The PDK used here is IHP SG13G2 with a modified .lib file: the timing, capacitance and power values were changed, while the .lef, .gds and wire RC files are unchanged. All results below are for the modified .lib, and differ from what the original PDK gives.

**src/rtl/tcpc_rx_msg_if.sv**
```systemverilog
// PHY receive stream into the TCPC RX message engine: frame delimiters,
// byte strobe, CRC verdict and the Hard Reset ordered-set detect.
interface tcpc_rx_msg_if;
  logic       sop;
  logic [2:0] frame_type;
  logic       valid;
  logic [7:0] rx_byte;
  logic       eop;
  logic       crc_ok;
  logic       hard_reset;

  modport master (output sop, frame_type, valid, rx_byte, eop, crc_ok, hard_reset);
  modport slave  (input  sop, frame_type, valid, rx_byte, eop, crc_ok, hard_reset);
endinterface

```
**src/rtl/tcpc_rx_msg.sv**
```systemverilog
// TCPC receive-path message engine. Stages an inbound PHY frame, validates
// type enable, CRC and length, requests GoodCRC from the TX block, and commits
// accepted messages into the RX buffer registers read by the TCPM.
// Optional build macro RX_DISCARD_DUP_EN: remember MessageID and frame type of
// the last committed message; a matching retransmission is acknowledged but
// not committed again.
module tcpc_rx_msg #(
  parameter int MAX_BYTES   = 30,
  parameter int ACK_TIMEOUT = 255
) (
  input  logic                       clk,
  input  logic                       rst_n,
  tcpc_rx_msg_if.slave               phy,
  input  logic [7:0]                 receive_detect,
  input  logic                       alert_rx_clear,
  input  logic                       good_crc_ack,
  output logic                       good_crc_request,
  output logic                       good_crc_response,
  output logic [7:0]                 rx_buf_frame_type,
  output logic [7:0]                 rx_buf_header_byte_0,
  output logic [7:0]                 rx_buf_header_byte_1,
  output logic [8*(MAX_BYTES-2)-1:0] rx_buf_data_objects,
  output logic [7:0]                 rx_buf_byte_count,
  output logic                       alert_received_sop_message_status,
  output logic                       alert_rx_buffer_overflow,
  output logic                       alert_received_hard_reset
);

  localparam int DATA_BYTES = MAX_BYTES - 2;
  localparam int CW         = $clog2(MAX_BYTES + 1);
  localparam int TW         = $clog2(ACK_TIMEOUT + 1);

  typedef enum logic [2:0] {S_IDLE, S_RECV, S_CHECK, S_ACK, S_DROP} state_t;

  state_t         state_q, state_d;

  // Staging: bytes of the frame in flight plus its attributes.
  logic [7:0]     stage_mem [MAX_BYTES];
  logic [CW-1:0]  cnt_q;
  logic [2:0]     ftype_q;
  logic           crc_ok_q;
  logic           dup_q;
  logic [TW-1:0]  ack_tmr_q;

  logic [2:0]     ndo;
  logic           frame_ok, is_good_crc, is_dup, ack_expired;
  logic           frame_start, byte_wr, eop_seen, enter_ack, commit, set_ovf, set_resp;

  assign ndo         = stage_mem[1][6:4];
  assign frame_ok    = crc_ok_q && receive_detect[ftype_q] && (cnt_q >= CW'(2)) &&
                       ((cnt_q - CW'(2)) == CW'({ndo, 2'b00}));
  assign is_good_crc = (stage_mem[0][4:0] == 5'b00001) && (ndo == 3'd0);
  assign ack_expired = (ack_tmr_q == TW'(ACK_TIMEOUT - 1));

  assign good_crc_request = (state_q == S_ACK);

`ifdef RX_DISCARD_DUP_EN
  logic [2:0] last_id_q;
  logic [2:0] last_type_q;
  logic       last_vld_q;

  assign is_dup = last_vld_q && (last_id_q == stage_mem[1][3:1]) && (last_type_q == ftype_q);

  // Remember identity of the last committed message; forgotten on hard reset.
  always_ff @(posedge clk or negedge rst_n) begin
    if (!rst_n) begin
      last_id_q   <= '0;
      last_type_q <= '0;
      last_vld_q  <= 1'b0;
    end else if (phy.hard_reset) begin
      last_id_q   <= '0;
      last_type_q <= '0;
      last_vld_q  <= 1'b0;
    end else if (commit) begin
      last_id_q   <= stage_mem[1][3:1];
      last_type_q <= ftype_q;
      last_vld_q  <= 1'b1;
    end
  end
`else
  assign is_dup = 1'b0;
`endif

  // State register.
  always_ff @(posedge clk or negedge rst_n) begin
    // NOTE: state and datapath registers use <= so every flop samples pre-edge values.
    if (!rst_n) state_q <= S_IDLE;
    else        state_q <= state_d;
  end

  // Next-state decode and single-cycle datapath strobes.
  always_comb begin
    // NOTE: every output of this block gets a default first, so no path infers a latch.
    state_d     = state_q;
    frame_start = 1'b0;
    byte_wr     = 1'b0;
    eop_seen    = 1'b0;
    enter_ack   = 1'b0;
    commit      = 1'b0;
    set_ovf     = 1'b0;
    set_resp    = 1'b0;
    case (state_q)
      S_IDLE: begin
        if (phy.sop) begin
          frame_start = 1'b1;
          state_d     = S_RECV;
        end
      end
      S_RECV: begin
        if (phy.sop) begin
          frame_start = 1'b1;
        end else if (phy.valid && (cnt_q == CW'(MAX_BYTES))) begin
          // Oversized frame: if it also ends here there is no EOP left to wait for.
          state_d = phy.eop ? S_IDLE : S_DROP;
        end else begin
          byte_wr = phy.valid;
          if (phy.eop) begin
            eop_seen = 1'b1;
            state_d  = S_CHECK;
          end
        end
      end
      S_CHECK: begin
        state_d = S_IDLE;
        if (frame_ok) begin
          if (is_good_crc) begin
            set_resp = 1'b1;
          end else if (is_dup || !alert_received_sop_message_status) begin
            enter_ack = 1'b1;
            state_d   = S_ACK;
          end else begin
            set_ovf = 1'b1;
          end
        end
      end
      S_ACK: begin
        if (good_crc_ack) begin
          commit  = !dup_q;
          state_d = S_IDLE;
        end else if (ack_expired) begin
          state_d = S_IDLE;
        end
      end
      S_DROP: begin
        if (phy.eop) state_d = S_IDLE;
      end
      default: state_d = S_IDLE;
    endcase
    if (phy.hard_reset) state_d = S_IDLE;
  end

  // Staging, RX buffer commit and alert flags.
  always_ff @(posedge clk or negedge rst_n) begin
    if (!rst_n) begin
      // NOTE: staging memory is reset explicitly because it must read as zero after reset.
      for (int i = 0; i < MAX_BYTES; i++) stage_mem[i] <= '0;
      cnt_q                             <= '0;
      ftype_q                           <= '0;
      crc_ok_q                          <= 1'b0;
      dup_q                             <= 1'b0;
      ack_tmr_q                         <= '0;
      good_crc_response                 <= 1'b0;
      rx_buf_frame_type                 <= '0;
      rx_buf_header_byte_0              <= '0;
      rx_buf_header_byte_1              <= '0;
      rx_buf_data_objects               <= '0;
      rx_buf_byte_count                 <= '0;
      alert_received_sop_message_status <= 1'b0;
      alert_rx_buffer_overflow          <= 1'b0;
      alert_received_hard_reset         <= 1'b0;
    end else if (phy.hard_reset) begin
      for (int i = 0; i < MAX_BYTES; i++) stage_mem[i] <= '0;
      cnt_q                             <= '0;
      ftype_q                           <= '0;
      crc_ok_q                          <= 1'b0;
      dup_q                             <= 1'b0;
      ack_tmr_q                         <= '0;
      good_crc_response                 <= 1'b0;
      rx_buf_frame_type                 <= '0;
      rx_buf_header_byte_0              <= '0;
      rx_buf_header_byte_1              <= '0;
      rx_buf_data_objects               <= '0;
      rx_buf_byte_count                 <= '0;
      alert_received_sop_message_status <= 1'b0;
      alert_rx_buffer_overflow          <= 1'b0;
      alert_received_hard_reset         <= 1'b1;
    end else begin
      alert_received_hard_reset <= 1'b0;
      good_crc_response         <= set_resp;

      if (frame_start) begin
        cnt_q   <= '0;
        ftype_q <= phy.frame_type;
      end else if (byte_wr) begin
        stage_mem[cnt_q] <= phy.rx_byte;
        cnt_q            <= cnt_q + CW'(1);
      end
      if (eop_seen) crc_ok_q <= phy.crc_ok;

      if (enter_ack) begin
        dup_q     <= is_dup;
        ack_tmr_q <= '0;
      end else if (state_q == S_ACK) begin
        ack_tmr_q <= ack_tmr_q + TW'(1);
      end

      if (commit) begin
        rx_buf_frame_type    <= {5'b0, ftype_q};
        rx_buf_header_byte_0 <= stage_mem[0];
        rx_buf_header_byte_1 <= stage_mem[1];
        rx_buf_byte_count    <= 8'(cnt_q) + 8'd1;
        for (int k = 0; k < DATA_BYTES; k++) rx_buf_data_objects[8*k +: 8] <= stage_mem[k+2];
      end

      // A commit beats a simultaneous clear; a lost message beats a clear.
      if (commit)              alert_received_sop_message_status <= 1'b1;
      else if (alert_rx_clear) alert_received_sop_message_status <= 1'b0;
      if (set_ovf)             alert_rx_buffer_overflow <= 1'b1;
      else if (alert_rx_clear) alert_rx_buffer_overflow <= 1'b0;
    end
  end

endmodule

```
**src/flat_wrapper.sv**
```systemverilog
// flat-port wrapper written by rule: the top's interface ports become plain ports
module tcpc_rx_msg_flat 
#(
  parameter int MAX_BYTES   = 30,
  parameter int ACK_TIMEOUT = 255
)
  (clk, rst_n, receive_detect, alert_rx_clear, good_crc_ack, good_crc_request, good_crc_response, rx_buf_frame_type, rx_buf_header_byte_0, rx_buf_header_byte_1, rx_buf_data_objects, rx_buf_byte_count, alert_received_sop_message_status, alert_rx_buffer_overflow, alert_received_hard_reset, phy_sop, phy_frame_type, phy_valid, phy_rx_byte, phy_eop, phy_crc_ok, phy_hard_reset);
  tcpc_rx_msg_if phy_i ();
  input  logic clk;
  input  logic rst_n;
  input  logic [7:0] receive_detect;
  input  logic alert_rx_clear;
  input  logic good_crc_ack;
  output logic good_crc_request;
  output logic good_crc_response;
  output logic [7:0] rx_buf_frame_type;
  output logic [7:0] rx_buf_header_byte_0;
  output logic [7:0] rx_buf_header_byte_1;
  output logic [8*(MAX_BYTES-2)-1:0] rx_buf_data_objects;
  output logic [7:0] rx_buf_byte_count;
  output logic alert_received_sop_message_status;
  output logic alert_rx_buffer_overflow;
  output logic alert_received_hard_reset;
  input wire logic [$bits(phy_i.sop)-1:0] phy_sop;
  input wire logic [$bits(phy_i.frame_type)-1:0] phy_frame_type;
  input wire logic [$bits(phy_i.valid)-1:0] phy_valid;
  input wire logic [$bits(phy_i.rx_byte)-1:0] phy_rx_byte;
  input wire logic [$bits(phy_i.eop)-1:0] phy_eop;
  input wire logic [$bits(phy_i.crc_ok)-1:0] phy_crc_ok;
  input wire logic [$bits(phy_i.hard_reset)-1:0] phy_hard_reset;
  assign phy_i.sop = phy_sop;
  assign phy_i.frame_type = phy_frame_type;
  assign phy_i.valid = phy_valid;
  assign phy_i.rx_byte = phy_rx_byte;
  assign phy_i.eop = phy_eop;
  assign phy_i.crc_ok = phy_crc_ok;
  assign phy_i.hard_reset = phy_hard_reset;
  tcpc_rx_msg #(.MAX_BYTES(MAX_BYTES), .ACK_TIMEOUT(ACK_TIMEOUT)) u_core (.clk(clk), .rst_n(rst_n), .phy(phy_i), .receive_detect(receive_detect), .alert_rx_clear(alert_rx_clear), .good_crc_ack(good_crc_ack), .good_crc_request(good_crc_request), .good_crc_response(good_crc_response), .rx_buf_frame_type(rx_buf_frame_type), .rx_buf_header_byte_0(rx_buf_header_byte_0), .rx_buf_header_byte_1(rx_buf_header_byte_1), .rx_buf_data_objects(rx_buf_data_objects), .rx_buf_byte_count(rx_buf_byte_count), .alert_received_sop_message_status(alert_received_sop_message_status), .alert_rx_buffer_overflow(alert_rx_buffer_overflow), .alert_received_hard_reset(alert_received_hard_reset));
endmodule
```
**config.mk**
```make
export PLATFORM = ihp-sg13g2
export DESIGN_NAME = tcpc_rx_msg_flat
export DESIGN_NICKNAME = d
export VERILOG_FILES = /design/src/rtl/tcpc_rx_msg_if.sv /design/src/rtl/tcpc_rx_msg.sv /design/src/flat_wrapper.sv
export SDC_FILE = /design/constraint.sdc
export NUM_CORES = 1
export LEC_CHECK = 0
export ABC_AREA = 1
export BUFFER_PORTS_ARGS = -buffer_cell sg13g2_buf_2
export CORE_MARGIN = 24
export CORE_UTILIZATION = 35
export DETAILED_ROUTE_END_ITERATION = 6
export LIB_FILES = /design/modified/sg13g2_stdcell_typ_1p20V_25C.lib
export SETUP_SLACK_MARGIN = 0.2
export SLEW_MARGIN = 10
export SYNTH_ARGS = -nofsm -noshare
export SYNTH_HDL_FRONTEND = slang
export SYNTH_SLANG_ARGS = --single-unit
```
**constraint.sdc**
```tcl
create_clock -name clk -period 1.8 [get_ports clk]
set_input_delay 0.18 -clock clk [delete_from_list [all_inputs] [get_ports clk]]
set_output_delay 0.18 -clock clk [all_outputs]
set_load 0.01 [all_outputs]
```
**ihp-sg13g2_excerpts/config.mk**
```make
# Excerpt of ihp-sg13g2/config.mk
# A value set with ?= is a default, which the design's own settings replace.
export DONT_USE_CELLS += \
sg13g2_lgcp_1 \
sg13g2_sighold \
sg13g2_slgcp_1 \
sg13g2_dfrbp_2
export IO_PLACER_V ?= Metal2
export IO_PLACER_H ?= Metal3
export CORE_MARGIN ?= 17.5
export PLACE_DENSITY ?= 0.65
export MIN_ROUTING_LAYER    ?= Metal2
export MAX_ROUTING_LAYER    ?= Metal5
```
**ihp-sg13g2_excerpts/tech.lef**
```lef
# Excerpt of ihp-sg13g2/lef/sg13g2_tech.lef
LAYER Metal2
  TYPE ROUTING ;
  DIRECTION VERTICAL ;
  PITCH 0.48 ;
  WIDTH 0.20 ;
END Metal2
LAYER Metal3
  TYPE ROUTING ;
  DIRECTION HORIZONTAL ;
  PITCH 0.42 ;
  WIDTH 0.20 ;
END Metal3
LAYER Metal4
  TYPE ROUTING ;
  DIRECTION VERTICAL ;
  PITCH 0.48 ;
  WIDTH 0.20 ;
END Metal4
LAYER Metal5
  TYPE ROUTING ;
  DIRECTION HORIZONTAL ;
  PITCH 0.42 ;
  WIDTH 0.20 ;
END Metal5
# Excerpt of ihp-sg13g2/lef/sg13g2_stdcell.lef
SITE CoreSite
  CLASS CORE ;
  SIZE 0.48 BY 3.78 ;
END CoreSite
```
**ihp-sg13g2_excerpts/setRC.tcl**
```tcl
# Excerpt of ihp-sg13g2/setRC.tcl
# Resistance in kohm and capacitance in pF, per um of wire. Final timing uses extracted values instead.
set_layer_rc -layer Metal2 -resistance 2.53519E-03 -capacitance 1.69121E-04
set_layer_rc -layer Metal3 -resistance 1.54329E-03 -capacitance 1.82832E-04
set_layer_rc -layer Metal4 -resistance 6.31424E-04 -capacitance 1.66454E-04
set_layer_rc -layer Metal5 -resistance 6.84051E-04 -capacitance 8.57431E-05
set_wire_rc -signal -resistance 2.07259E-03 -capacitance 1.73072E-04
set_wire_rc -clock -resistance 2.48603E-03 -capacitance 1.44812E-04
```
**ihp-sg13g2_excerpts/modified/cells.lib**
```liberty
/* Modified .lib (not the original IHP SG13G2 values) */
/* An excerpt, not the whole library; the values are the modified ones that the flow read. It holds,
   for a selection of cell families, the type with the most total area after synthesis of the first
   run. It also covers part of the worst setup path after synthesis of the first run. Some of that
   path's arcs have their delay table, with only the index points near the path's slews and loads.
   Of an arc's conditions, only those that set its delay on the path are kept. Further tables are
   examples, with their first few index points only. Other cells, attributes and tables are omitted.
   */
/* /design/modified/sg13g2_stdcell_typ_1p20V_25C.lib (modified) */
library (sg13g2_stdcell_typ_1p20V_25C) {
  delay_model : table_lookup;
  capacitive_load_unit (1,pf);
  leakage_power_unit : "1pW";
  time_unit : "1ns";
  voltage_unit : "1V";
  nom_voltage : 1.2;
  power_lut_template (POWER_7x7ds1) {
    variable_1 : input_transition_time;
    variable_2 : total_output_net_capacitance;
  }
  lu_table_template (TIMING_DELAY_7x7ds1) {
    variable_1 : input_net_transition;
    variable_2 : total_output_net_capacitance;
  }
  power_lut_template (passive_POWER_7x1ds1) {
    variable_1 : input_transition_time;
  }
  cell (sg13g2_a21oi_1) {
    area : 9.072;
    pin (Y) {
      direction : "output";
      function : "!((A1*A2)+B1)";
      max_capacitance : 0.3;
      timing () {
        related_pin : "B1";
        timing_sense : negative_unate;
        timing_type : combinational;
        when : "(A1 * !A2)";
        cell_rise (TIMING_DELAY_7x7ds1) {
          index_1 ("0.0186, 0.0966");
          index_2 ("0.001, 0.0234");
          values ( \
            "0.0292062, 0.117402", \
            "0.047173, 0.140659" \
          );
        }
      }
    }
    pin (A1) {
      direction : "input";
      capacitance : 0.00301392;
    }
    pin (A2) {
      direction : "input";
      capacitance : 0.00304949;
    }
    pin (B1) {
      direction : "input";
      capacitance : 0.00287829;
    }
  }
  cell (sg13g2_a22oi_1) {
    area : 10.8486;
    cell_leakage_power : 73.5985;
    pin (Y) {
      direction : "output";
      function : "!((A1*A2)+(B1*B2))";
      max_capacitance : 0.3;
      internal_power () {
        related_pin : "B2";
        rise_power (POWER_7x7ds1) {
          index_1 ("0.0186, 0.0966");
          index_2 ("0.001, 0.0234");
          values ( \
            "0.00169018, 0.00184978", \
            "0.00151722, 0.00170209" \
          );
        }
      }
    }
    pin (A1) {
      direction : "input";
      capacitance : 0.00310361;
    }
    pin (A2) {
      direction : "input";
      capacitance : 0.00309569;
    }
    pin (B1) {
      direction : "input";
      capacitance : 0.00303787;
    }
    pin (B2) {
      direction : "input";
      capacitance : 0.00301539;
    }
  }
  cell (sg13g2_and3_1) {
    area : 12.7008;
    cell_leakage_power : 68.9311;
    pin (X) {
      direction : "output";
      function : "(A*B*C)";
      max_capacitance : 0.3;
      timing () {
        related_pin : "A";
        timing_sense : positive_unate;
        timing_type : combinational;
        cell_rise (TIMING_DELAY_7x7ds1) {
          index_1 ("0.0186, 0.0966, 0.174");
          index_2 ("0.001, 0.0234, 0.039");
          values ( \
            "0.0629303, 0.115856, 0.14663", \
            "0.08519, 0.138473, 0.169448", \
            "0.101394, 0.155751, 0.186742" \
          );
        }
      }
    }
    pin (A) {
      direction : "input";
      capacitance : 0.00271322;
    }
    pin (B) {
      direction : "input";
      capacitance : 0.00269042;
    }
    pin (C) {
      direction : "input";
      capacitance : 0.00269905;
    }
  }
  cell (sg13g2_buf_2) {
    area : 9.072;
    cell_leakage_power : 167.021;
    pin (X) {
      direction : "output";
      function : "A";
      max_capacitance : 0.6;
    }
    pin (A) {
      direction : "input";
      capacitance : 0.00222637;
    }
  }
  cell (sg13g2_buf_8) {
    area : 23.5872;
    pin (X) {
      direction : "output";
      function : "A";
      max_capacitance : 2.4;
      timing () {
        related_pin : "A";
        timing_sense : positive_unate;
        timing_type : combinational;
        cell_fall (TIMING_DELAY_7x7ds1) {
          index_1 ("0.0186, 0.0966");
          index_2 ("0.001, 0.1872, 0.312");
          values ( \
            "0.0548455, 0.111868, 0.142943", \
            "0.0871723, 0.145247, 0.176374" \
          );
        }
      }
    }
    pin (A) {
      direction : "input";
      capacitance : 0.00728091;
    }
  }
  cell (sg13g2_dfrbpq_1) {
    area : 48.9888;
    cell_leakage_power : 275.679;
    pin (Q) {
      direction : "output";
      function : "IQ";
      max_capacitance : 0.3;
      timing () {
        related_pin : "CLK";
        timing_sense : non_unate;
        timing_type : rising_edge;
        cell_rise (TIMING_DELAY_7x7ds1) {
          index_1 ("0.0186, 0.0966, 0.174");
          index_2 ("0.001, 0.0234, 0.039");
          values ( \
            "0.186011, 0.263652, 0.315198", \
            "0.230721, 0.309045, 0.360729", \
            "0.261267, 0.339448, 0.391118" \
          );
        }
      }
    }
    pin (CLK) {
      direction : "input";
      capacitance : 0.0025758;
      internal_power () {
        rise_power (passive_POWER_7x1ds1) {
          index_1 ("0.0186, 0.0966");
          values ( \
            "0.00640714, 0.00618309" \
          );
        }
      }
    }
    pin (D) {
      direction : "input";
      capacitance : 0.00132025;
    }
    pin (RESET_B) {
      direction : "input";
      capacitance : 0.00473059;
    }
    ff (IQ,IQN) {
      clear : "RESET_B'";
      clocked_on : "CLK";
      next_state : "D";
    }
  }
  cell (sg13g2_inv_1) {
    area : 5.4432;
    cell_leakage_power : 40.322;
    pin (Y) {
      direction : "output";
      function : "!(A)";
      max_capacitance : 0.3;
      timing () {
        related_pin : "A";
        timing_sense : negative_unate;
        timing_type : combinational;
        cell_fall (TIMING_DELAY_7x7ds1) {
          index_1 ("0.0186, 0.0966, 0.174");
          index_2 ("0.001, 0.0234");
          values ( \
            "0.0174977, 0.0634904", \
            "0.0349221, 0.103708", \
            "0.044358, 0.133668" \
          );
        }
      }
      internal_power () {
        related_pin : "A";
        rise_power (POWER_7x7ds1) {
          index_1 ("0.0186, 0.0966");
          index_2 ("0.001, 0.0234, 0.039");
          values ( \
            "0.00142727, 0.00183538, 0.00182977", \
            "0.00142684, 0.0016082, 0.00168026" \
          );
        }
      }
    }
    pin (A) {
      direction : "input";
      capacitance : 0.0029248;
    }
  }
  cell (sg13g2_mux2_1) {
    area : 18.144;
    cell_leakage_power : 172.437;
    pin (X) {
      direction : "output";
      function : "(!S*A0)+(S*A1)";
      max_capacitance : 0.3;
      timing () {
        related_pin : "A0";
        timing_sense : positive_unate;
        timing_type : combinational;
        cell_rise (TIMING_DELAY_7x7ds1) {
          index_1 ("0.0186, 0.0966, 0.174");
          index_2 ("0.001, 0.0234, 0.039");
          values ( \
            "0.0948702, 0.179673, 0.232977", \
            "0.137516, 0.222718, 0.276138", \
            "0.166536, 0.252811, 0.306403" \
          );
        }
      }
    }
    pin (A0) {
      direction : "input";
      capacitance : 0.00291958;
    }
    pin (A1) {
      direction : "input";
      capacitance : 0.00302884;
    }
    pin (S) {
      direction : "input";
      capacitance : 0.00530283;
    }
  }
  cell (sg13g2_nand2_1) {
    area : 7.2576;
    cell_leakage_power : 75.5584;
    pin (Y) {
      direction : "output";
      function : "!(A*B)";
      max_capacitance : 0.3;
    }
    pin (A) {
      direction : "input";
      capacitance : 0.00277049;
    }
    pin (B) {
      direction : "input";
      capacitance : 0.002859;
    }
  }
  cell (sg13g2_nand2_2) {
    area : 10.8864;
    pin (Y) {
      direction : "output";
      function : "!(A*B)";
      max_capacitance : 0.6;
      timing () {
        related_pin : "A";
        timing_sense : negative_unate;
        timing_type : combinational;
        cell_rise (TIMING_DELAY_7x7ds1) {
          index_1 ("0.0186, 0.0966");
          index_2 ("0.001, 0.0468");
          values ( \
            "0.019627, 0.0832254", \
            "0.037413, 0.124178" \
          );
        }
      }
    }
    pin (A) {
      direction : "input";
      capacitance : 0.00536796;
    }
    pin (B) {
      direction : "input";
      capacitance : 0.0054846;
    }
  }
  cell (sg13g2_nor2_1) {
    area : 7.2576;
    cell_leakage_power : 78.7773;
    pin (Y) {
      direction : "output";
      function : "!(A+B)";
      max_capacitance : 0.3;
    }
    pin (A) {
      direction : "input";
      capacitance : 0.003588;
    }
    pin (B) {
      direction : "input";
      capacitance : 0.00344449;
    }
  }
  cell (sg13g2_nor3_2) {
    area : 16.3296;
    pin (Y) {
      direction : "output";
      function : "!(A+B+C)";
      max_capacitance : 0.6;
      timing () {
        related_pin : "C";
        timing_sense : negative_unate;
        timing_type : combinational;
        cell_fall (TIMING_DELAY_7x7ds1) {
          index_1 ("0.0186, 0.0966");
          index_2 ("0.001, 0.0468");
          values ( \
            "0.013807, 0.0472744", \
            "0.027336, 0.0765204" \
          );
        }
      }
    }
    pin (A) {
      direction : "input";
      capacitance : 0.00679643;
    }
    pin (B) {
      direction : "input";
      capacitance : 0.00678712;
    }
    pin (C) {
      direction : "input";
      capacitance : 0.00657478;
    }
  }
  cell (sg13g2_tielo) {
    area : 7.2576;
    cell_leakage_power : 46.8569;
    pin (L_LO) {
      direction : "output";
      function : "0";
    }
  }
  cell (sg13g2_xnor2_1) {
    area : 14.5152;
    cell_leakage_power : 107.122;
    pin (Y) {
      direction : "output";
      function : "!(A^B)";
      max_capacitance : 0.3;
      timing () {
        related_pin : "A";
        timing_sense : non_unate;
        timing_type : combinational;
        cell_rise (TIMING_DELAY_7x7ds1) {
          index_1 ("0.0186, 0.0966");
          index_2 ("0.001, 0.0234");
          values ( \
            "0.0620116, 0.212513", \
            "0.0934091, 0.249185" \
          );
        }
      }
    }
    pin (A) {
      direction : "input";
      capacitance : 0.00505961;
    }
    pin (B) {
      direction : "input";
      capacitance : 0.00457948;
    }
  }
}
```
Results with the modified .lib:
* Word level (Yosys, flattened, before mapping)
Cells that the tools add are included.
** Word-level totals
- Register bits :: 521
- Input port bits :: 28
- Output and inout bits :: 261
- Word-level logic and storage cells :: 161
** Operators by class
- Add/subtract/negate cells :: 4
- Order comparisons :: 4
- Equal/unequal tests :: 14
- Multiplexer cells :: 72
- Bitwise gates (word level) :: 1
- Reductions and logical operators :: 21
** Operators by type and width (number)
- 240-bit two-way mux :: 3
- 224-bit two-way mux :: 2
- 240-bit bitwise mux :: 1
- 8-bit two-way mux :: 12
- 8-bit demux with 5-bit select :: 1
- 3-bit two-way mux :: 13
- 1-bit two-way mux :: 34
- 5-bit two-way mux :: 3
- 3-bit case mux with 5 select lines :: 1
- 3-bit nonzero test :: 4
- 2-bit nonzero test :: 5
- 3-bit inequality test, second input constant :: 3
- 8-bit by 1-bit adder with 8-bit output, second input constant :: 1
- 8-bit == test, second input constant :: 1
- 5-bit by 1-bit adder with 6-bit output, second input constant :: 1
- 3-bit by 2-bit == test with 1-bit output, second input constant :: 2
- 6-bit >= comparator, second input constant :: 1
- 1-bit logical AND :: 6
- 3-bit logical NOT :: 2
- 6-bit by 1-bit < comparator with 1-bit output, second input constant :: 1
- 5-bit inverter with 6-bit output :: 1
- 5-bit by 1-bit adder with 5-bit output, second input constant :: 1
- 5-bit by 1-bit == test with 1-bit output, second input constant :: 1
- 5-bit == test :: 1
- other kinds (15) :: 15

* Logic depth before layout (Yosys ltp)
Gate-level depths: netlist of the first run.
- Word-level depth :: 9
- Mapped depth :: 12
- Mapped depth without buffers :: 12

* Worst setup path before layout of the first run
No wires, ideal clock.
- Path kind :: register -> register
- From :: register u_core.cnt_q[2]
- To :: register u_core.stage_mem[235] (netlist name)
- Setup time :: 137 ps
- Arrival time :: 938 ps
- Required time :: 1663 ps
- Setup slack :: 725 ps
- Stages on the path, launching flop included :: 13
- Path buffers :: 5
- Period minus slack after synthesis :: 1075 ps
- Path through :: dfrbpq_1 -> buf_8 -> nand3_1 -> buf_8 -> nor3_2 -> nor3_2 -> nand2_2 -> buf_4 -> buf_8 -> buf_4 -> nor3_1 -> a21oi_1 -> inv_1
** Between the ends
- Word-level cells in the longest chain between the ends :: 9
- Elaborated cells between the ends (all ways) :: 17
- Classes of those cells :: 2 x order compare; 1 x eq/ne; 9 x mux; 1 x bitwise; 4 x reduce/logical
** RTL lines
- start: declaration :: RTL line tcpc_rx_msg.sv:39 : logic [CW-1:0] cnt_q;
- start signal: assignment :: RTL line tcpc_rx_msg.sv:196 : cnt_q <= cnt_q + CW'(1);
- 5-bit inverter with 6-bit output (implied by the code) :: RTL line tcpc_rx_msg.sv:195 : stage_mem[cnt_q] <= phy.rx_byte;
- 6-bit >= comparator (implied by the code) or 6-bit by 1-bit < comparator with 1-bit output (tied branches) :: RTL line tcpc_rx_msg.sv:195
- 1-bit logical AND (implied by the code) :: RTL line tcpc_rx_msg.sv:195
- 8-bit two-way mux (implied by the code) :: RTL line tcpc_rx_msg.sv:195
- 8-bit demux with 5-bit select :: RTL line tcpc_rx_msg.sv:195
- 240-bit bitwise mux :: RTL line tcpc_rx_msg.sv:195
- 240-bit two-way mux :: RTL line tcpc_rx_msg.sv:194 : end else if (byte_wr) begin
- 240-bit two-way mux :: RTL line tcpc_rx_msg.sv:191 : if (frame_start) begin
- 240-bit two-way mux :: RTL line tcpc_rx_msg.sv:171 : end else if (phy.hard_reset) begin
- end signal: indexed assignment :: RTL line tcpc_rx_msg.sv:195
- end: declaration :: RTL line tcpc_rx_msg.sv:38 : logic [7:0] stage_mem [MAX_BYTES];
Parallel ways exist; a longest one is shown, timed or not. The select of a mux whose other input is x is not followed.
A chain may end at the register's enable or synchronous reset.

* Worst setup path in the final report of the first run
- From :: register u_core.state_q[1]
- To :: register u_core.rx_buf_data_objects[183]
** Between the ends
- Word-level cells in the longest chain between the ends :: 3
** RTL lines
- start: declaration :: RTL line tcpc_rx_msg.sv:35 : state_t state_q, state_d;
- start signal: assignment :: RTL line tcpc_rx_msg.sv:88 : else state_q <= state_d;
- 3-bit by 2-bit == test with 1-bit output :: RTL line tcpc_rx_msg.sv:102 : case (state_q)
- 1-bit two-way mux :: RTL line tcpc_rx_msg.sv:102
- 2-bit nonzero test (no line)
- end signal: assignment :: RTL line tcpc_rx_msg.sv:166 : rx_buf_data_objects <= '0;
- end signal: assignment :: RTL line tcpc_rx_msg.sv:182 : rx_buf_data_objects <= '0;
- end: declaration :: RTL line tcpc_rx_msg.sv:22 : output logic [8*(MAX_BYTES-2)-1:0] rx_buf_data_objects,
No other way between the ends.

* The excerpt's cells in the synthesized netlist of the first run
** Instances and area
- dfrbpq_1 :: number 513, area 25131.3 µm²
- inv_1 :: number 539, area 2933.9 µm²
- a22oi_1 :: number 254, area 2755.5 µm²
- a21oi_1 :: number 253, area 2295.2 µm²
- nor2_1 :: number 221, area 1603.9 µm²
- buf_2 :: number 56, area 508.0 µm²
- buf_8 :: number 10, area 235.9 µm²
- nand2_1 :: number 22, area 159.7 µm²
- nand2_2 :: number 14, area 152.4 µm²
- nor3_2 :: number 4, area 65.3 µm²
- and3_1 :: number 3, area 38.1 µm²
- mux2_1 :: number 2, area 36.3 µm²
- xnor2_1 :: number 2, area 29.0 µm²
- tielo :: number 1, area 7.3 µm²
- types not in the excerpt (15) :: number 248, area 2327.9 µm²
- all cells :: number 2142, area 38279.7 µm²

* Cell delays on the worst setup path before layout of the first run
No wires, ideal clock.
** Start of the path
- Path kind :: register -> register
- Clock arrival at the launching flip-flop :: 0.0000 ns
** Arcs
- dfrbpq_1 :: pins CLK->Q, transitions rise->rise, input transition 0.0000 ns, load 0.0074 pF, cell delay 0.1975 ns, output arrival 0.1975 ns
- buf_8 :: pins A->X, transitions rise->rise, input transition 0.0497 ns, load 0.0303 pF, cell delay 0.0718 ns, output arrival 0.2692 ns
- nand3_1 :: pins C->Y, transitions rise->fall, input transition 0.0260 ns, load 0.0072 pF, cell delay 0.0931 ns, output arrival 0.3623 ns
- buf_8 :: pins A->X, transitions fall->fall, input transition 0.0802 ns, load 0.0371 pF, cell delay 0.0916 ns, output arrival 0.4539 ns
- nor3_2 :: pins C->Y, transitions fall->rise, input transition 0.0272 ns, load 0.0130 pF, cell delay 0.0651 ns, output arrival 0.5191 ns
- nor3_2 :: pins C->Y, transitions rise->fall, input transition 0.0751 ns, load 0.0346 pF, cell delay 0.0565 ns, output arrival 0.5756 ns
- nand2_2 :: pins A->Y, transitions fall->rise, input transition 0.0462 ns, load 0.0033 pF, cell delay 0.0295 ns, output arrival 0.6050 ns
- buf_4 :: pins A->X, transitions rise->rise, input transition 0.0216 ns, load 0.0356 pF, cell delay 0.0877 ns, output arrival 0.6927 ns
- buf_8 :: pins A->X, transitions rise->rise, input transition 0.0453 ns, load 0.0337 pF, cell delay 0.0711 ns, output arrival 0.7638 ns
- buf_4 :: pins A->X, transitions rise->rise, input transition 0.0272 ns, load 0.0351 pF, cell delay 0.0900 ns, output arrival 0.8537 ns
- nor3_1 :: pins C->Y, transitions rise->fall, input transition 0.0450 ns, load 0.0028 pF, cell delay 0.0230 ns, output arrival 0.8767 ns
- a21oi_1 :: pins B1->Y, transitions fall->rise, input transition 0.0291 ns, load 0.0030 pF, cell delay 0.0395 ns, output arrival 0.9162 ns
- inv_1 :: pins A->Y, transitions rise->fall, input transition 0.0357 ns, load 0.0013 pF, cell delay 0.0221 ns, output arrival 0.9382 ns
** End of the path
- Arrival time :: 0.9382 ns
- Required time :: 1.6630 ns
- Setup slack :: 0.7247 ns

Results with the modified .lib:
==> results.py, run 1 <==
metrics = {
    "outcome": {
        "status": "complete, but fails checks",
        "violations": "max-fanout violations",
    },
    "sta": {
        "min_period_ns": 1.50,
        "drv_fanout": 1,
        "maxSlewViolCount": 0,
        "skew_ns": 0.0133,
        "slew-limit-headroom_pct": 82.5,
        "setup_viol": 0,
        "finalHoldViolCount": 0,
        "rsz0062_at_grt": "true",
        "fin_hold_ws_ns": 0.0725,
        "fin_ws_ns": 0.303,
        "fmax_mhz": 668,
        "finalCritPeriodShare_pct": 83.2,
        "worstMarginPinSlew_ns": 0.438,
        "setup-tns-final_ns": 0,
    },
    "grt": {
        "grt_pass1_vias": 17097,
        "grt_max_degree": 17,
        "track_usage_pct": 8.27,
        "grt_first_pass_wirelength_mm": 135,
        "overflow": 0,
        "antenna_found_initial": 0,
    },
    "routing": {
        "remaining_drc_errors": 0,
        "vias": 16247,
        "avgRoutedWirePerCell_um": 34.3,
        "detail-route-antenna-nets": 0,
        "initialDrtViolationCount": 846,
        "drtPass1Iterations": 5,
        "finalWirelength_mm": 92.1,
        "vias_per_cell": 6.05,
    },
    "synthesis": {
        "synth_cells": 2142,
        "synthDistinctLibCells": 29,
        "synth-seq-area-share_pct": 65.7,
        "syn_area_per_cell_um2": 17.9,
        "synth_seq_cells": 513,
        "yosys_warnings": 1,
        "syn_area_mm2": 0.0383,
    },
    "layout": {
        "mostFrequentLayoutCell": "inv_1",
        "antenna_cells": 0,
        "final_cells": 2686,
        "final_cell_mix": "inv_1 (539), dfrbpq_1 (513), buf_2 (314)",
        "design_area_mm2": 0.0462,
        "fin_nets": 2699,
        "final_core_util_pct": 43.0,
        "drive_above_1_share_pct": 17.0,
        "syn_to_final_growth_pct": 20.7,
    },
    "clock_tree": {
        "cts_tree": "done",
        "numCtsBuffers": 82,
        "clock_sinks": 513,
        "cts_htree_levels": 4,
        "clk_latency_ns": 0.28,
        "clockRootBuffer": "buf_16",
        "clk_path_buf_depth": 3,
        "path_clk_slew_ns": 0.02,
    },
    "placement": {
        "gp_congestion": 0.562,
        "dp_slack_ns": 0.146,
        "place_area_mm2": 0.0417,
        "dp_hpwl_mm": 72.0,
        "portBuffers": 281,
        "dpl.cell_count": 2585,
    },
    "worst_setup_path": {
        "cp_max_fo": 8,
        "critPathKind": "flip-flop to flip-flop",
        "required_ns": 1.94,
        "crit_path_end_kind": "flip-flop",
        "crit_arrival_ns": 1.63,
        "cp_num_buf_inv": 6,
        "cpMostUsedCell": "buf_1",
        "start_kind": "flip-flop",
        "crit_chain": "inv_1, nor2_1, nand2_2, nor2b_1, nand2_1, inv_2, buf_1, buf_1, buf_1, a22oi_1, inv_1",
        "slowest_delay_ns": 0.28,
        "cp_slowest_cell": "dfrbpq_1",
        "cp_top_family": "buffers and inverters",
    },
    "floorplan": {
        "core_mm2": 0.108,
        "n_tap_cell": 0,
        "die_area_mm2": 0.143,
        "fp.dieH_um": 379,
        "io_pins": 289,
        "initial_core_util_pct": 35.6,
        "die_width_um": 379,
        "rows": 86,
    },
    "pwr": {
        "leakage_nw": 3280,
        "finalPower_mw": 20.6,
        "p_per_area_mw_per_mm2": 445,
        "ir_drop_v": 0.0119,
    },
    "job": {
        "cap_violations": 0,
    },
    "worst_hold_path": {
        "hold_path.class": "input port to flip-flop",
    },
}
[metal layers]
metal / GRT usage, % / up-vias / routed length [um]
Metal2: 19.3 / 7601 / 46200
Metal3: 14.1 / 283 / 44000
Metal1: - / 8361 / -
Metal5: 0 / - / 4
Metal4: 0.0793 / 2 / 1820
[final cells by class]
| class | count | area, um2 |
|---|---|---|
| Fill cell | 6351 | 61300 |
| Sequential cell | 513 | 25100 |
| Multi-Input combinational cell | 953 | 8890 |
| Timing Repair Buffer | 572 | 4730 |
| Clock buffer | 98 | 4450 |
| Inverter | 542 | 2960 |
| Tie cell | 7 | 50.8 |
| Clock inverter | 1 | 7.26 |
[kinds of logic after synthesis]
| logic type | after synthesis | share of synthesized area, % |
|---|---|---|
| buffers and inverters | 675 | 11.2 |
| xor gates and xnor gates | 4 | 0.152 |
| and+or+nand+nor | 423 | 9.08 |
| AOI/OAI and AO/OA | 524 | 13.8 |
| other | 1 | 0.0190 |
| muxes | 2 | 0.0948 |
| DFF | 513 | 65.7 |
[sequential cells by signal (all words and copies together) (netlist names), 5 cells and up]
register                     flops
u_core.rx_buf_byte_count         6
u_core.ack_tmr_q                 8
u_core.rx_buf_data_objects     224
u_core.stage_mem               237
u_core.cnt_q                     5
u_core.rx_buf_header_byte_0      8
u_core.rx_buf_header_byte_1      8
[where the power goes]
group	total [mW]	switching, mW	internal, mW
Combinational	0.765	0.611	0.154
Clock	10.8	3.35	7.43
Sequential	9.03	0.0360	9.00
Total	20.6	4.00	16.6
[worst paths after layout]
kind                                startpoint                               to  slack (ns)  cells after the start
setup / recovery             u_core.state_q[1]  u_core.rx_buf_data_objects[183]        0.30                     11
hold / removal               phy_frame_type[0]                u_core.ftype_q[0]        0.07                      3
setup reg to reg             u_core.state_q[1]  u_core.rx_buf_data_objects[183]        0.30                     11
hold reg to reg            u_core.ack_tmr_q[6]              u_core.ack_tmr_q[6]        0.29                      2
max in group asynchronous                rst_n            u_core.stage_mem[165]        0.79                      5
min in group asynchronous                rst_n  u_core.rx_buf_data_objects[139]        0.40                      2
[synthesized netlist by cell type]
cell type | number | share of area, %
a21o_1 | 2 | 0.066
a21oi_1 | 253 | 6.0
a21oi_2 | 15 | 0.57
a22oi_1 | 254 | 7.2
and2_1 | 1 | 0.024
and3_1 | 3 | 0.10
buf_1 | 55 | 1.0
buf_2 | 56 | 1.3
buf_4 | 12 | 0.46
buf_8 | 10 | 0.62
dfrbpq_1 | 513 | 66
inv_1 | 539 | 7.7
inv_2 | 2 | 0.038
inv_4 | 1 | 0.028
mux2_1 | 2 | 0.095
nand2_1 | 22 | 0.42
nand2_2 | 14 | 0.40
nand2b_1 | 2 | 0.047
nand3_1 | 8 | 0.19
nand3b_1 | 1 | 0.033
nor2_1 | 221 | 4.2
nor2_2 | 5 | 0.14
nor2b_1 | 16 | 0.38
nor3_1 | 125 | 3.0
nor3_2 | 4 | 0.17
nor4_1 | 1 | 0.028
tielo | 1 | 0.019
xnor2_1 | 2 | 0.076
xor2_1 | 2 | 0.076
[repair_timing]
item | in CTS | in global routing
gates resized for setup | 0 | 7
setup buffers | 0 | 1
hold endpoints to repair | 0 | 1
hold buffers | 0 | 1
endpoints found under the setup margin | 0 | 74
[worst register-to-register path, stage by stage (launching register included)]
cell and delay, ns:
dfrbpq_1 0.28, inv_1 0.07, nor2_1 0.07, nand2_2 0.10, nor2b_1 0.11, nand2_1 0.08
inv_2 0.11, buf_1 0.16, buf_1 0.17, buf_1 0.15, a22oi_1 0.05, inv_1 0.03
Note: power is estimated with default switching activity, not from simulation.
==> inputs of run 2 (changes only) <==
--- a/config.mk
+++ b/config.mk
@@ -5,7 +5,7 @@
 export SDC_FILE = /design/constraint.sdc
 export NUM_CORES = 1
 export LEC_CHECK = 0
-export ABC_AREA = 1
+export ABC_AREA = 0
 export BUFFER_PORTS_ARGS = -buffer_cell sg13g2_buf_2
 export CORE_MARGIN = 24
 export CORE_UTILIZATION = 35
==> constraint.sdc (replaced) <==
create_clock -name clk -period 1.24 [get_ports clk]
set_input_delay 0.124 -clock clk [delete_from_list [all_inputs] [get_ports clk]]
set_output_delay 0.124 -clock clk [all_outputs]
set_load 0.01 [all_outputs]
Results with the modified .lib:
==> run 2 against run 1 <==
Net effect:
- the flow finishes with violations (max-fanout violations, negative setup slack)
- cell count is 18% higher
- sequential share of layout area shrank 9.7 points
- cell area grew 22%
- first-iteration DRC count grew 25%
- critical endpoint is now u_core.stage_mem[8]
- largest power group unchanged
==> results.py, run 2 <==
metrics = {
    "grt": {
        "antenna_found_initial": 0,
        "grt_first_pass_wirelength_mm": 153,
        "grt_pass1_vias": 19868,
        "overflow": 0,
        "track_usage_pct": 8.68,
        "grt_max_degree": 17,
    },
    "synthesis": {
        "syn_area_mm2": 0.0413,
        "synth.most_common_cell": "nand2_1",
        "synthTopCellsByArea": "dfrbpq_1 (61%), nand2_1 (17%), a21oi_1 (11%)",
        "synth.cells.most_frequent": "nand2_1 (973), dfrbpq_1 (513), a21oi_1 (489), buf_1 (141), buf_2 (65)",
        "synth_top_area_share_pct": 60.8,
        "synth_seq_cells": 513,
        "yosys_warnings": 1,
        "synth.largest_area_cell": "dfrbpq_1",
        "syn_area_per_cell_um2": 16.9,
        "synth-seq-area-share_pct": 60.8,
        "synthDistinctLibCells": 37,
        "synth-main-ff-cell": "dfrbpq_1",
        "synth_cells": 2438,
    },
    "pwr": {
        "p_per_area_mw_per_mm2": 538,
        "pwr-share-comb_pct": 4.9,
        "intPower_mw": 24.4,
        "ir_drop_v": 0.0148,
        "swShare_pct": 19.5,
        "p_sw_mw": 5.89,
        "clkPwrFrac_pct": 52.0,
        "p_seq_share_pct": 43.2,
        "leakage_nw": 3380,
    },
    "floorplan": {
        "die_width_um": 392,
        "fp.dieH_um": 392,
        "die_area_mm2": 0.153,
        "rows": 90,
        "initial_core_util_pct": 35.4,
        "n_tap_cell": 0,
        "io_pins": 289,
        "core_mm2": 0.117,
    },
    "placement": {
        "gp_congestion": 0.551,
        "dp_hpwl_mm": 79.0,
        "portBuffers": 281,
        "dpl.cell_count": 2957,
        "place_area_mm2": 0.0453,
    },
    "clock_tree": {
        "path_clk_slew_ns": 0.02,
        "clk_path_buf_depth": 3,
        "clockRootBuffer": "buf_16",
        "clock_sinks": 513,
        "cts_htree_levels": 4,
        "clk_latency_ns": 0.28,
        "cts_tree": "done",
        "numCtsBuffers": 82,
    },
    "sta": {
        "slew-limit-headroom_pct": 88.6,
        "worstMarginPinSlew_ns": 0.285,
        "setup_viol": 4,
        "skew_ns": 0.0141,
        "fmax_mhz": 800,
        "rsz0062_at_grt": "true",
        "finalCritPeriodShare_pct": 101,
        "drv_fanout": 1,
        "min_period_ns": 1.25,
        "fin_ws_ns": -0.00927,
        "maxSlewViolCount": 0,
        "finalHoldViolCount": 0,
    },
    "layout": {
        "largest_reg_flops": 237,
        "final_cells": 3175,
        "regArea_mm2": 0.0251,
        "design_area_mm2": 0.0563,
        "mostFrequentLayoutCell": "nand2_1",
        "syn_to_final_growth_pct": 36.3,
        "fin_nets": 3188,
        "fill_cells": 6558,
        "largestRegisters": "u_core.stage_mem: 237 flops, u_core.rx_buf_data_objects: 224 flops",
        "antenna_cells": 0,
        "multi_input_area_mm2": 0.0159,
        "drive_above_1_share_pct": 37.1,
        "final_cell_mix": "nand2_1 (636), dfrbpq_1 (503), buf_2 (370)",
        "regMostFlops": "u_core.stage_mem",
    },
    "outcome": {
        "violations": "max-fanout violations, negative setup slack",
        "status": "complete, but fails checks",
    },
    "worst_setup_path": {
        "required_ns": 1.37,
        "crit_chain": "buf_1, nor2_2, nand4_1, buf_4, buf_8, nor3_2, buf_2, nand2_2, a21oi_2",
        "cp_num_buf_inv": 4,
        "start_kind": "flip-flop",
        "cp_slowest_cell": "dfrbpq_2",
        "cp_top_family": "simple AND/OR/NAND/NOR gates",
        "crit_arrival_ns": 1.38,
        "slowest_delay_ns": 0.23,
        "crit_path_end_kind": "flip-flop",
        "cp_max_fo": 6,
        "critPathKind": "flip-flop to flip-flop",
    },
    "worst_hold_path": {
        "hold_path.class": "input port to flip-flop",
    },
    "routing": {
        "metal4_length_mm": 2.18,
        "initialDrtViolationCount": 1055,
        "vias_per_cell": 6.01,
        "avgRoutedWirePerCell_um": 34.0,
        "detail-route-antenna-nets": 0,
        "dr_wl_metal3_mm": 50.3,
        "remaining_drc_errors": 0,
        "finalWirelength_mm": 108,
        "vias": 19075,
        "drtPass1Iterations": 4,
        "routedLengthmetal2_mm": 55.5,
    },
    "job": {
        "cap_violations": 0,
    },
}
-- run 2: cell count changes after synthesis, sizes merged, moves of 15 or more --
cell / delta
nor3: -96
nand2: +949
nor2: -194
a22oi: -252
buf: +107
nand4: +15
inv: -531
a21oi: +229
-- run 2: path summary, 6_finish.rpt --
kind,from,endpoint,slack [ns],cells past startpoint
setup / recovery,u_core.state_q[1],u_core.stage_mem[8],-0.009,9
hold / removal,phy_frame_type[1],u_core.ftype_q[1],0.06,3
setup reg to reg,u_core.state_q[1],u_core.stage_mem[8],-0.009,9
hold reg to reg,u_core.stage_mem[102],u_core.rx_buf_data_objects[126],0.31,2
max in group asynchronous,rst_n,u_core.rx_buf_data_objects[218],0.32,5
min in group asynchronous,rst_n,u_core.stage_mem[125],0.31,2
-- run 2: power by group through the flow --
stage,clock [mW],combinational (mW),sequential [mW]
after floorplan,0,0.468,13.1
after global placement,0,1.04,13.1
after detailed placement,0,1.05,13.1
after CTS,15.8,1.13,13.1
after global routing,16.4,1.59,13.1
final,15.7,1.47,13.1
-- run 2: cells by family (layout without fill, tap and decap cells) --
family          after synthesis  after routing  share of synthesized area (%)
mux                           4              4                          0.176
simple gates               1148           1148                           21.6
other cells                   1              7                         0.0176
buf+inv                     251            982                           5.60
flops                       513            513                           60.8
compound gates              504            504                           11.2
xor+xnor                     17             17                          0.597
-- run 2: cell type report --
class	count	area share, %
Sequential cell	513	44.7
Multi-Input combinational cell	1673	28.2
Timing Repair Buffer	872	19.0
Clock buffer	98	7.90
Inverter	11	0.113
Tie cell	7	0.0903
Clock inverter	1	0.00967
-- run 2: metrics by stage --
step                      total power [mW]  TNS [ns]  setup WS, ns  util [%]  hold slack, ns
after floorplan                       13.6         0         0.162         -           0.162
after global placement                14.2     -6.42       -0.0902      38.8           0.296
after detailed placement              14.2     -7.28       -0.0958      38.8           0.299
after CTS                             30.0         0         0.130      44.0         0.00707
after global routing                  31.1    -0.653       -0.0592      48.2         0.00998
final                                 30.3   -0.0182      -0.00927      48.2          0.0638
-- run 2: repair_timing --
item | in CTS | in global routing
hold buffers | 1 | 1
pin swaps | 116 | 166
gates cloned | 0 | 0
hold endpoints to repair | 1 | 1
setup buffers | 43 | 74
resized for setup | 324 | 607
setup endpoints to repair | 507 | 507
-- run 2: worst reg2reg max path: cells and delay by family, from the launching register on --
family / cells / stage delay, ns
simple gates: 4 / 0.43
buf+inv: 4 / 0.40
flops: 1 / 0.23
compound gates: 1 / 0.06
-- run 2: layer usage --
layer | up-vias | share of wire, % | global-route usage (%)
Metal1 | 9787 | - | -
Metal3 | 323 | 47 | 15.0
Metal4 | 10 | 2.0 | 0.0273
Metal2 | 8955 | 51 | 20.1
Metal5 | - | 0.16 | 0
